$ cat src/rtl/x_stream_serializer_pkg.sv
// Shared definitions for the serial stimulus stage: state encoding and counter sizing.
package x_stream_serializer_pkg;

    typedef enum logic [1:0] {
        ST_IDLE  = 2'd0,
        ST_SHIFT = 2'd1,
        ST_GAP   = 2'd2
    } state_e;

    // The counter holds bit and gap counts up to and including their terminal value.
    function automatic int cnt_width(input int width, input int gap);
        int m;
        m = (width > gap) ? width : gap;
        return $clog2(m + 1);
    endfunction

endpackage

$ cat src/rtl/x_stream_serializer.sv
// Parallel-to-serial stage: accepts a word over valid/ready and presents it on x one bit
// per clock, optionally followed by an idle gap with x held low.
module x_stream_serializer
    import x_stream_serializer_pkg::*;
#(
    parameter int WIDTH      = 8,
    parameter int GAP_CYCLES = 0,
    parameter int MSB_FIRST  = 1
) (
    input  logic             clk,
    input  logic             rst,
    input  logic [WIDTH-1:0] din,
    input  logic             din_valid,
    output logic             din_ready,
    output logic             x,
    output logic             busy,
    output logic             done
);

    localparam int              CNT_W    = cnt_width(WIDTH, GAP_CYCLES);
    localparam logic [CNT_W-1:0] LAST_BIT = CNT_W'(WIDTH);
    localparam logic [CNT_W-1:0] GAP_LAST = CNT_W'(GAP_CYCLES);
    localparam logic [CNT_W-1:0] CNT_ONE  = CNT_W'(1);
    localparam bit              NO_GAP   = (GAP_CYCLES == 0);
    localparam bit              MSB_F    = (MSB_FIRST != 0);

    state_e             state_q, state_d;
    logic [CNT_W-1:0]   cnt_q, cnt_d;
    logic [WIDTH-1:0]   shreg_q, shreg_d;
    logic               x_q, x_d;
    logic               done_q, done_d;

    logic               last_bit;
    logic               accept;
    logic               first_bit;
    logic               next_bit;
    logic [WIDTH-1:0]   load_rest;
    logic [WIDTH-1:0]   shift_rest;

    // x_q already shows the first bit, so the shift register keeps only what remains.
    always_comb begin
        first_bit  = MSB_F ? din[WIDTH-1]     : din[0];
        load_rest  = MSB_F ? (din << 1)       : (din >> 1);
        next_bit   = MSB_F ? shreg_q[WIDTH-1] : shreg_q[0];
        shift_rest = MSB_F ? (shreg_q << 1)   : (shreg_q >> 1);
    end

    always_comb begin
        last_bit  = (state_q == ST_SHIFT) && (cnt_q == LAST_BIT);
        case (state_q)
            ST_SHIFT: din_ready = last_bit && NO_GAP;
            ST_GAP:   din_ready = 1'b0;
            default:  din_ready = 1'b1;
        endcase
        accept = din_valid && din_ready;
    end

    always_comb begin
        state_d = state_q;
        cnt_d   = cnt_q;
        shreg_d = shreg_q;
        x_d     = 1'b0;
        done_d  = 1'b0;
        case (state_q)
            ST_SHIFT: begin
                if (!last_bit) begin
                    x_d     = next_bit;
                    shreg_d = shift_rest;
                    cnt_d   = cnt_q + CNT_ONE;
                    done_d  = ((cnt_q + CNT_ONE) == LAST_BIT);
                end else if (!NO_GAP) begin
                    state_d = ST_GAP;
                    cnt_d   = CNT_ONE;
                end else if (accept) begin
                    x_d     = first_bit;
                    shreg_d = load_rest;
                    cnt_d   = CNT_ONE;
                end else begin
                    state_d = ST_IDLE;
                    cnt_d   = '0;
                end
            end
            ST_GAP: begin
                if (cnt_q == GAP_LAST) begin
                    state_d = ST_IDLE;
                    cnt_d   = '0;
                end else begin
                    cnt_d   = cnt_q + CNT_ONE;
                end
            end
            default: begin
                // Also recovers the unused encoding 2'd3 as IDLE.
                state_d = ST_IDLE;
                cnt_d   = '0;
                if (accept) begin
                    state_d = ST_SHIFT;
                    x_d     = first_bit;
                    shreg_d = load_rest;
                    cnt_d   = CNT_ONE;
                end
            end
        endcase
    end

    always_ff @(posedge clk) begin
        if (rst) begin
            state_q <= ST_IDLE;
            cnt_q   <= '0;
            shreg_q <= '0;
            x_q     <= 1'b0;
            done_q  <= 1'b0;
        end else begin
            state_q <= state_d;
            cnt_q   <= cnt_d;
            shreg_q <= shreg_d;
            x_q     <= x_d;
            done_q  <= done_d;
        end
    end

    assign x    = x_q;
    assign done = done_q;
    assign busy = (state_q == ST_SHIFT) || (state_q == ST_GAP);

endmodule

$ cat config.mk
export PLATFORM = asap7
export DESIGN_NAME = x_stream_serializer
export DESIGN_NICKNAME = d
export VERILOG_FILES = /design/src/rtl/x_stream_serializer_pkg.sv /design/src/rtl/x_stream_serializer.sv
export SDC_FILE = /design/constraint.sdc
export NUM_CORES = 1
export LEC_CHECK = 0
export ABC_AREA = 1
export BUFFER_PORTS_ARGS = -buffer_cell BUFx2_ASAP7_75t_R
export CAP_MARGIN = 20
export CORE_UTILIZATION = 47
export CORNER = BC
export CTS_CLUSTER_SIZE = 20
export DETAILED_ROUTE_END_ITERATION = 16
export PLACE_DENSITY = 0.69
export SETUP_SLACK_MARGIN = 40.0
export SLEW_MARGIN = 0
export SYNTH_ARGS = -nofsm -noshare
export SYNTH_HDL_FRONTEND = slang
export SYNTH_SLANG_ARGS = --single-unit
$ cat constraint.sdc
# times in ps, capacitances in fF
create_clock -name clk -period 360 [get_ports clk]
set_clock_uncertainty 20 [all_clocks]
set_input_delay 0 -clock clk [delete_from_list [all_inputs] [get_ports clk]]
set_output_delay 0 -clock clk [all_outputs]
set_load 0.5 [all_outputs]
$ cat asap7_excerpts/config.mk
# Some lines of asap7/config.mk
# A value set with ?= is a default, which the design's own settings replace.
export DONT_USE_CELLS          = *x1p*_ASAP7* *xp*_ASAP7*
export DONT_USE_CELLS          += SDF* ICG*
export PLACE_DENSITY ?= 0.60
export MIN_ROUTING_LAYER       ?= M2
export MIN_CLK_ROUTING_LAYER   ?= M4
export MAX_ROUTING_LAYER       ?= M7
$ cat asap7_excerpts/tech.lef
# Some lines of asap7/lef/asap7_tech_1x_201209.lef
LAYER M1
  TYPE ROUTING ;
  DIRECTION VERTICAL ;
  PITCH 0.036 ;
  WIDTH 0.018 ;
END M1
LAYER M2
  TYPE ROUTING ;
  DIRECTION HORIZONTAL ;
  WIDTH 0.018 ;
  PITCH 0.045 0.036 ;
END M2
LAYER M3
  TYPE ROUTING ;
  DIRECTION VERTICAL ;
  PITCH 0.036 ;
  WIDTH 0.018 ;
END M3
LAYER M4
  TYPE ROUTING ;
  DIRECTION HORIZONTAL ;
  PITCH 0.048 ;
  WIDTH 0.024 ;
END M4
LAYER M5
  TYPE ROUTING ;
  DIRECTION VERTICAL ;
  PITCH 0.048 ;
  WIDTH 0.024 ;
END M5
LAYER M6
  TYPE ROUTING ;
  DIRECTION HORIZONTAL ;
  PITCH 0.064 ;
  WIDTH 0.032 ;
END M6
LAYER M7
  TYPE ROUTING ;
  DIRECTION VERTICAL ;
  PITCH 0.064 ;
  WIDTH 0.032 ;
  TYPE ROUTING ;
  DIRECTION VERTICAL ;
END M7
# Some lines of asap7/lef/asap7sc7p5t_28_R_1x_220121a.lef
SITE asap7sc7p5t
  CLASS CORE ;
  SIZE 0.054 BY 0.270 ;
END asap7sc7p5t
$ cat asap7_excerpts/setRC.tcl
# Some lines of asap7/setRC.tcl
# kohm/um and fF/um, for estimates until the routed wires are extracted.
set_layer_rc -layer M2 -resistance 4.62311E-02 -capacitance 1.84542E-01
set_layer_rc -layer M3 -resistance 3.63251E-02 -capacitance 1.53955E-01
set_layer_rc -layer M4 -resistance 2.03083E-02 -capacitance 1.89434E-01
set_layer_rc -layer M5 -resistance 1.93005E-02 -capacitance 1.71593E-01
set_layer_rc -layer M6 -resistance 1.18619E-02 -capacitance 1.76146E-01
set_layer_rc -layer M7 -resistance 1.25311E-02 -capacitance 1.47030E-01
set_wire_rc -signal -resistance 3.23151E-02 -capacitance 1.73323E-01
set_wire_rc -clock -resistance 5.13971E-02 -capacitance 1.44549E-01
$ cat asap7_excerpts/cells.lib
/* Parts of the Liberty data used for synthesis and timing (excerpt, values as in the source).
   Cells: for some kinds of gate, the type with the most total area after synthesis. It also covers
   part of the worst setup path after synthesis. Some of that path's arcs have their delay table, in
   full. All files have the units and conditions of the first. Everything else is left out. */
/* asap7/lib/NLDM/asap7sc7p5t_AO_RVT_FF_nldm_211120.lib.gz */
library (asap7sc7p5t_AO_RVT_FF_nldm_211120) {
  delay_model : table_lookup;
  capacitive_load_unit (1,ff);
  leakage_power_unit : "1pW";
  time_unit : "1ps";
  voltage_unit : "1V";
  nom_temperature : 0;
  nom_voltage : 0.77;
  operating_conditions (PVT_0P77V_0C) {
    process : 1;
    temperature : 0;
    voltage : 0.77;
  }
  cell (AOI21x1_ASAP7_75t_R) {
    area : 0.11664;
    leakage_power () {
      value : 80.7926;
    }
    pin (Y) {
      direction : output;
      function : "(!A1 * !B) + (!A2 * !B)";
      max_capacitance : 23.04;
    }
    pin (A1) {
      direction : input;
      capacitance : 1.23979;
    }
    pin (A2) {
      direction : input;
      capacitance : 1.08977;
    }
    pin (B) {
      direction : input;
      capacitance : 1.24162;
    }
  }
}
/* asap7/lib/NLDM/asap7sc7p5t_INVBUF_RVT_FF_nldm_220122.lib.gz */
library (asap7sc7p5t_INVBUF_RVT_FF_nldm_211120) {
  lu_table_template (delay_template_7x7_x1) {
    variable_1 : input_net_transition;
    variable_2 : total_output_net_capacitance;
  }
  cell (INVx1_ASAP7_75t_R) {
    area : 0.04374;
    leakage_power () {
      value : 32.6162;
    }
    pin (Y) {
      direction : output;
      function : "!A";
      max_capacitance : 46.08;
    }
    pin (A) {
      direction : input;
      capacitance : 0.683716;
    }
  }
  cell (INVx2_ASAP7_75t_R) {
    area : 0.05832;
    pin (Y) {
      direction : output;
      function : "!A";
      max_capacitance : 92.16;
      timing () {
        related_pin : "A";
        timing_sense : negative_unate;
        timing_type : combinational;
        cell_rise (delay_template_7x7_x1) {
          index_1 ("5, 10, 20, 40, 80, 160, 320");
          index_2 ("1.44, 2.88, 5.76, 11.52, 23.04, 46.08, 92.16");
          values ( \
            "4.89116, 6.83512, 10.7036, 18.2808, 33.4802, 63.7118, 124.294", \
            "6.27745, 8.52927, 12.3304, 19.9639, 35.1223, 65.3697, 125.889", \
            "8.25895, 11.2629, 15.8389, 23.4689, 38.5453, 68.7406, 129.233", \
            "10.978, 14.9511, 21.1601, 30.3434, 45.7047, 75.9444, 136.188", \
            "14.7425, 20.1642, 28.4331, 40.8575, 59.4439, 89.9515, 150.031", \
            "20.3441, 27.3995, 38.5863, 55.3843, 80.322, 117.479, 178.268", \
            "28.7247, 38.2065, 52.6754, 75.2637, 109.333, 159.068, 234.122" \
          );
        }
      }
    }
    pin (A) {
      direction : input;
      capacitance : 1.32045;
    }
  }
}
/* asap7/lib/NLDM/asap7sc7p5t_OA_RVT_FF_nldm_211120.lib.gz */
library (asap7sc7p5t_OA_RVT_FF_nldm_211120) {
  lu_table_template (delay_template_7x7_x1) {
    variable_1 : input_net_transition;
    variable_2 : total_output_net_capacitance;
  }
  cell (OAI21x1_ASAP7_75t_R) {
    area : 0.11664;
    pin (Y) {
      direction : output;
      function : "(!A1 * !A2) + (!B)";
      max_capacitance : 46.08;
      timing () {
        related_pin : "A2";
        timing_sense : negative_unate;
        timing_type : combinational;
        cell_rise (delay_template_7x7_x1) {
          index_1 ("5, 10, 20, 40, 80, 160, 320");
          index_2 ("0.72, 1.44, 2.88, 5.76, 11.52, 23.04, 46.08");
          values ( \
            "7.62249, 9.5004, 13.1941, 20.5259, 35.1274, 64.3086, 122.646", \
            "8.79694, 10.7015, 14.4116, 21.754, 36.3768, 65.5727, 123.861", \
            "10.6223, 12.7978, 16.8088, 24.1873, 38.8103, 68.0325, 126.366", \
            "13.2696, 15.9262, 20.5735, 28.794, 43.4584, 72.717, 131.206", \
            "17.2274, 20.5181, 26.2519, 36.0986, 52.9224, 82.4706, 140.835", \
            "23.354, 27.4966, 34.5892, 46.7621, 66.4664, 100.974, 160.968", \
            "32.9131, 38.2257, 47.4283, 62.7154, 87.3468, 128.026, 197.173" \
          );
        }
      }
    }
    pin (A1) {
      direction : input;
      capacitance : 1.23921;
    }
    pin (A2) {
      direction : input;
      capacitance : 1.07892;
    }
    pin (B) {
      direction : input;
      capacitance : 1.37889;
    }
  }
}
/* asap7/lib/NLDM/asap7sc7p5t_SIMPLE_RVT_FF_nldm_211120.lib.gz */
library (asap7sc7p5t_SIMPLE_RVT_FF_nldm_250407) {
  cell (NAND3x1_ASAP7_75t_R) {
    area : 0.16038;
    cell_leakage_power : 109.163;
    leakage_power () {
      value : 109.163;
    }
    pin (Y) {
      direction : output;
      function : "(!A) + (!B) + (!C)";
      max_capacitance : 46.08;
    }
    pin (A) {
      direction : input;
      capacitance : 1.42068;
    }
    pin (B) {
      direction : input;
      capacitance : 1.38196;
    }
    pin (C) {
      direction : input;
      capacitance : 1.33341;
    }
  }
  cell (NOR2x1_ASAP7_75t_R) {
    area : 0.08748;
    cell_leakage_power : 45.8729;
    leakage_power () {
      value : 45.8729;
    }
    pin (Y) {
      direction : output;
      function : "(!A * !B)";
      max_capacitance : 46.08;
    }
    pin (A) {
      direction : input;
      capacitance : 1.08944;
    }
    pin (B) {
      direction : input;
      capacitance : 1.10419;
    }
  }
}
/* asap7/lib/NLDM/asap7sc7p5t_SEQ_RVT_FF_nldm_220123.lib */
library (asap7sc7p5t_SEQ_RVT_FF_nldm_220123) {
  cell (DFFHQNx1_ASAP7_75t_R) {
    area : 0.2916;
    leakage_power () {
      value : 150.698;
    }
    pin (QN) {
      direction : output;
      function : "IQN";
      max_capacitance : 46.08;
    }
    pin (CLK) {
      direction : input;
      capacitance : 0.52201;
    }
    pin (D) {
      direction : input;
      capacitance : 0.62135;
    }
    ff (IQN,IQNN) {
      clocked_on : "CLK";
      next_state : "!D";
    }
  }
}
# == Yosys cells after proc, flatten, opt, wreduce, memory -nomap -nowiden ==
# Index checks and enable logic that the tools add are counted.
# totals
elab_cells,36
input_bits,11
ff_bits,16
# classes
n_bitwise,1
reduce_logical,6
muxes,16
n_addsub,1
n_eq_ne,7
# ops
op,count
two-way mux 8 bit,2
one-hot mux 8 bit (2 select lines),1
equality test 4 bit (second input constant),2
two-way mux 4 bit,2
one-hot mux 4 bit (2 select lines),1
two-way mux 2 bit,3
!= test 2 bit (second input constant),3
adder 4 x 1 -> 4 bit (second input constant),1
zero test 4 bit,1
two-way mux 1 bit,4
one-hot mux 1 bit (2 select lines),2
one-hot mux 2 bit (2 select lines),1
AND reduction 3 bit,1
OR reduction 3 bit,1
equality test 2 x 1 -> 1 bit (second input constant),1
equality test 2 bit (second input constant),1
logical AND 1 bit,2
logical OR 1 bit,1
inverter 1 bit,1

# == Logic depth before layout (Yosys ltp) ==
# depth
ltp_word,7
depth_mapped,7
mapped_depth_nobuf,6

# == Worst setup path before layout ==
# Ideal clock, no wire load.
# synth_path
kind,reg2reg
startpoint,register cnt_q[3]
endpoint,register shreg_q[7]
path_stages_with_launch,8
period_less_slack_ps,176.7
n_path_buf,1
setup_ps,11.6
setup_slack_ps,183.3
arrival_time_ps,145.1
path_cell_list,DFFHQNx1 INVx2 NAND2x1 OAI21x1 BUFx12f NOR2x2 NOR2x1 AOI21x1
# synth_via
elab_chain_cells,7
# synth_lines
item,line_no,source
start: declaration,x_stream_serializer.sv:28,"logic [CNT_W-1:0] cnt_q, cnt_d;"
start signal: assignment,x_stream_serializer.sv:114,cnt_q <= cnt_d;
equality test 4 bit (*),x_stream_serializer.sv:49,last_bit = (state_q == ST_SHIFT) && (cnt_q == LAST_BIT);
logical AND 1 bit (*),x_stream_serializer.sv:49,
one-hot mux 1 bit (2 select lines) (*),x_stream_serializer.sv:50,case (state_q)
via din_ready,x_stream_serializer.sv:14,"output logic din_ready,"
logical AND 1 bit (*),x_stream_serializer.sv:55,accept = din_valid && din_ready;
two-way mux 8 bit (*),n/a,
two-way mux 8 bit,x_stream_serializer.sv:66,if (!last_bit) begin
one-hot mux 8 bit (2 select lines) (*),x_stream_serializer.sv:64,case (state_q)
end signal: assignment,x_stream_serializer.sv:115,shreg_q <= shreg_d;
end: declaration,x_stream_serializer.sv:29,"logic [WIDTH-1:0] shreg_q, shreg_d;"
# The timed path passes the listed nets; every way through them passes the cells marked *.
# A chain may end at the register's enable or synchronous reset.

# == Final worst setup path ==
# layout_path
startpoint,register cnt_q[3]
endpoint,register x_q (netlist: x)
# layout_via
elab_chain_cells,7
# layout_lines
item,line_no,source
equality test 4 bit (*),x_stream_serializer.sv:49,
logical AND 1 bit (*),x_stream_serializer.sv:49,
one-hot mux 1 bit (2 select lines),x_stream_serializer.sv:50,
logical AND 1 bit,x_stream_serializer.sv:55,
two-way mux 1 bit,"x_stream_serializer.sv:74, x_stream_serializer.sv:95",
two-way mux 1 bit,x_stream_serializer.sv:66,
one-hot mux 1 bit (2 select lines) (*),x_stream_serializer.sv:64,
end signal: assignment,x_stream_serializer.sv:110,x_q <= 1'b0;
end signal: assignment,x_stream_serializer.sv:116,x_q <= x_d;
end: declaration,x_stream_serializer.sv:30,"logic x_q, x_d;"
# Mark *: on every way between the ends. The rest lies on a longest branch, timed or not.

# == Use of the excerpt's cells after synthesis ==
# synth_cells_by_type
cell_type,count,area_um2
DFFHQNx1,15,4.374
AOI21x1,15,1.750
NOR2x1,17,1.487
NAND3x1,8,1.283
INVx1,16,0.700
OAI21x1,2,0.233
INVx2,1,0.058
other types (11),28,2.916
all cells,102,12.801

# == Worst setup path after synthesis, arc by arc ==
# Ideal clock, no wire load.
# synth_launch
kind,reg2reg
launch_clock_arrival_ps,0.0
# synth_arcs
cell_type,pins,edges,input_slew_ps,load_cap_fF,arc_delay_ps
DFFHQNx1,CLK to QN,rise to fall,0.0,4.13,43.9
INVx2,A to Y,fall to rise,30.6,1.08,8.8
NAND2x1,B to Y,rise to fall,10.4,1.08,7.2
OAI21x1,A2 to Y,fall to rise,10.2,11.45,36.3
BUFx12f,A to Y,rise to rise,70.8,14.06,25.3
NOR2x2,B to Y,rise to fall,13.5,1.09,7.3
NOR2x1,A to Y,fall to rise,11.3,1.09,9.3
AOI21x1,A2 to Y,rise to fall,12.6,0.62,7.0
# synth_capture
arrival_time_ps,145.1
t_required_ps,328.4
setup_slack_ps,183.3

==> reports/metrics.csv <==
stage,metric,value,unit
floorplan,design.die.area,52.1,um2
cells_and_area,drive_gt1_share,42.2,%
grt,grt_max_degree,18,
critical_path,worstPathArrival,237,ps
cells_and_area,insertedDiodeCount,0,
place,dp_hpwl,137,um
grt,grt_pass1_wl,397,um
timing,grt_setup_unrepaired,false,
floorplan,pin_count,15,
hold_path,min_path_type,input port to flop,
cts,cts_inserted_buffers,3,
timing,fin_crit,226,ps
floorplan,core-area,26.6,um2
timing,setup_violations,0,
cts,cts_tree,built,
synth,yosys.cell_types.count,18,
cells_and_area,nFillCells,157,
floorplan,die_width,7.22,um
cts,clk_pin_slew,20,ps
synth,synth_area,12.8,um2
timing,max_freq,4430,MHz
cts,clock-sinks,15,
synth,syn_nets,113,
routing,vias_per_cell,4.93,
critical_path,crit_cells,7,
pwr,peakVddDrop,5.03,mV
synth,yosys_warnings,1,
cts,clk_latency,32,ps
place,io_buffers,14,
routing,post_drt_wl_per_cell,1.14,um
synth,synthTopCellsByArea,"DFFHQNx1 (34%), AOI21x1 (14%), NOR2x1 (12%)",
cts,root_buffer,BUFx2,
timing,fin_tns_setup,0,ps
cts,post_cts.repair.setup_buffers,0,
critical_path,worstPathCellList,INVx2 > NAND2x1 > OAI21x1 > NOR2x2 > NAND2x1 > OAI21x1 > BUFx2,
routing,drtIter0Drc,13,
cells_and_area,nNetsFinal,166,
synth,yosysSeqAreaShare,34.2,%
critical_path,start_kind,flop,
timing,finalHoldViolations,0,
job,maxCapViolations,0,
pwr,p_leak,9.64,nW
critical_path,worstSetupStartpoint,cnt_q[3],
cells_and_area,final_common_cell,BUFx2,
critical_path,max_stage_delay,70,ps
synth,yosys.area.top_type,DFFHQNx1,
critical_path,path_class,flop to flop,
grt,grt_pass1_vias,997,
critical_path,crit_path_end,x,
synth,ys_ff_latch,15,
place,gp_congestion,0.459,
timing,finalMaxSlewViolations,0,
critical_path,reg2reg_to,x,
floorplan,num_rows,19,
grt,grt-ovfl-total,0,
critical_path,reg2reg_depth,7,
routing,wirelength,218,um
run_status,run_status,"finished, final reports clean",
place,dp_slack,142,ps
critical_path,path_buf_inv,2,
critical_path,path_delay_family,compound AO/OA/AOI/OAI gates,
floorplan,fp.dieH,7.22,um
critical_path,end_kind,flop,
synth,syn_inst,102,
critical_path,cpMaxStageDelayCell,OAI21x1,
cts,clk_path_buf_depth,2,
routing,antenna_left,0,
floorplan,start_util,48.1,%
timing,finalCritPeriodShare,62.7,%
critical_path,r2r_slack,134,ps
timing,slew_headroom,51.5,%
timing,worst_pin_slew,155,ps
routing,vias,946,
synth,synth_top_area_share,34.2,%
synth,syn_area_per_cell,0.126,um2
critical_path,path_max_fanout,17,
routing,dr.pass1.iters,2,
cells_and_area,area_delta_synth_final,36.2,%
routing,drc,0,
cells_and_area,final_cell_mix,"BUFx2 (56), NOR2x1 (17), INVx1 (16)",
critical_path,reg2reg_from,cnt_q[3],
grt,grt_usage,6.00,%
cts,h-tree-depth,1,
critical_path,cp.required,371,ps
timing,whs,4.45,ps
timing,setup_ws,134,ps
pwr,power_density,7790,mW/mm2
cell type report:
type	instances	area, um2	share of cell area, %
multi-input combinational	65	7.04	40.4
sequential	15	4.37	25.1
timing repair buffer	52	3.79	21.7
tap	38	1.11	6.35
inverter	18	0.831	4.77
clock buffer	4	0.292	1.67
synthesized netlist by cell type:
library cell,n
AOI211x1,1
INVx3,1
NAND2x1,11
DFFHQNx1,15
NOR2x1,17
AOI21x1,15
INVx2,1
INVx1,16
AND3x1,4
NAND2x2,1
OA21x2,1
NOR2x2,2
BUFx12f,1
NAND3x1,8
OAI21x1,2
AND2x2,3
BUFx6f,1
BUFx2,2
stage by stage:
stage	cells	util (%)	instance area (um2)	power, mW
after floorplan	102	-	12.8	0.0909
after global placement	150	54.1	14.4	0.0934
after detailed placement	150	54.1	14.4	0.0936
after CTS	192	65.6	17.4	0.136
after global routing	192	65.6	17.4	0.140
final	192	65.6	17.4	0.136
logic make-up after synthesis:
kind of cell | after synthesis | share of synthesized area, %
buf+inv | 22 | 10.8
flops | 15 | 34.2
simple gates | 46 | 37.4
compound gates | 19 | 17.7
worst min-delay path, delay by kind of cell:
kind	cells	cell delay (ps)
buf+inv	4	47
simple gates	2	22
registers in the layout (all words and copies together), names as in the netlist:
name,count
cnt_q,4
done,1
x,1
shreg_q,8
state_q,1
worst min-delay path by stage:
stage,from,end,slack [ps],cells after the start
3_3_place_gp,din[7],x,3,3
3_5_place_dp,din[7],x,2,3
2_1_floorplan,rst,shreg_q[0],-15,2
6_report,rst,cnt_q[2],4,6
4_1_cts,rst,cnt_q[2],4,6
5_1_grt,rst,cnt_q[2],5,6
routing by layer:
layer  global-route usage (%)  routed length [um]
M2                       11.9                  84
M3                       12.8                 106
M4                       2.70                  18
M5                       1.76                   8
M6                          0                   0
M7                          0                   0
power by group:
group	leakage [nW]	internal [mW]	total (mW)	switching [mW]
registers	2.44	0.0657	0.0680	0.00229
logic	7.03	0.0150	0.0324	0.0173
clock network	0.174	0.0148	0.0355	0.0206
total	9.64	0.0955	0.136	0.0403
timing repair:
action,4_1_cts,5_1_grt
setup endpoints to repair,0,0
resized for setup,0,0
hold endpoints to repair,15,0
hold buffers,38,0
Note: power is estimated with default switching activity, not from simulation.
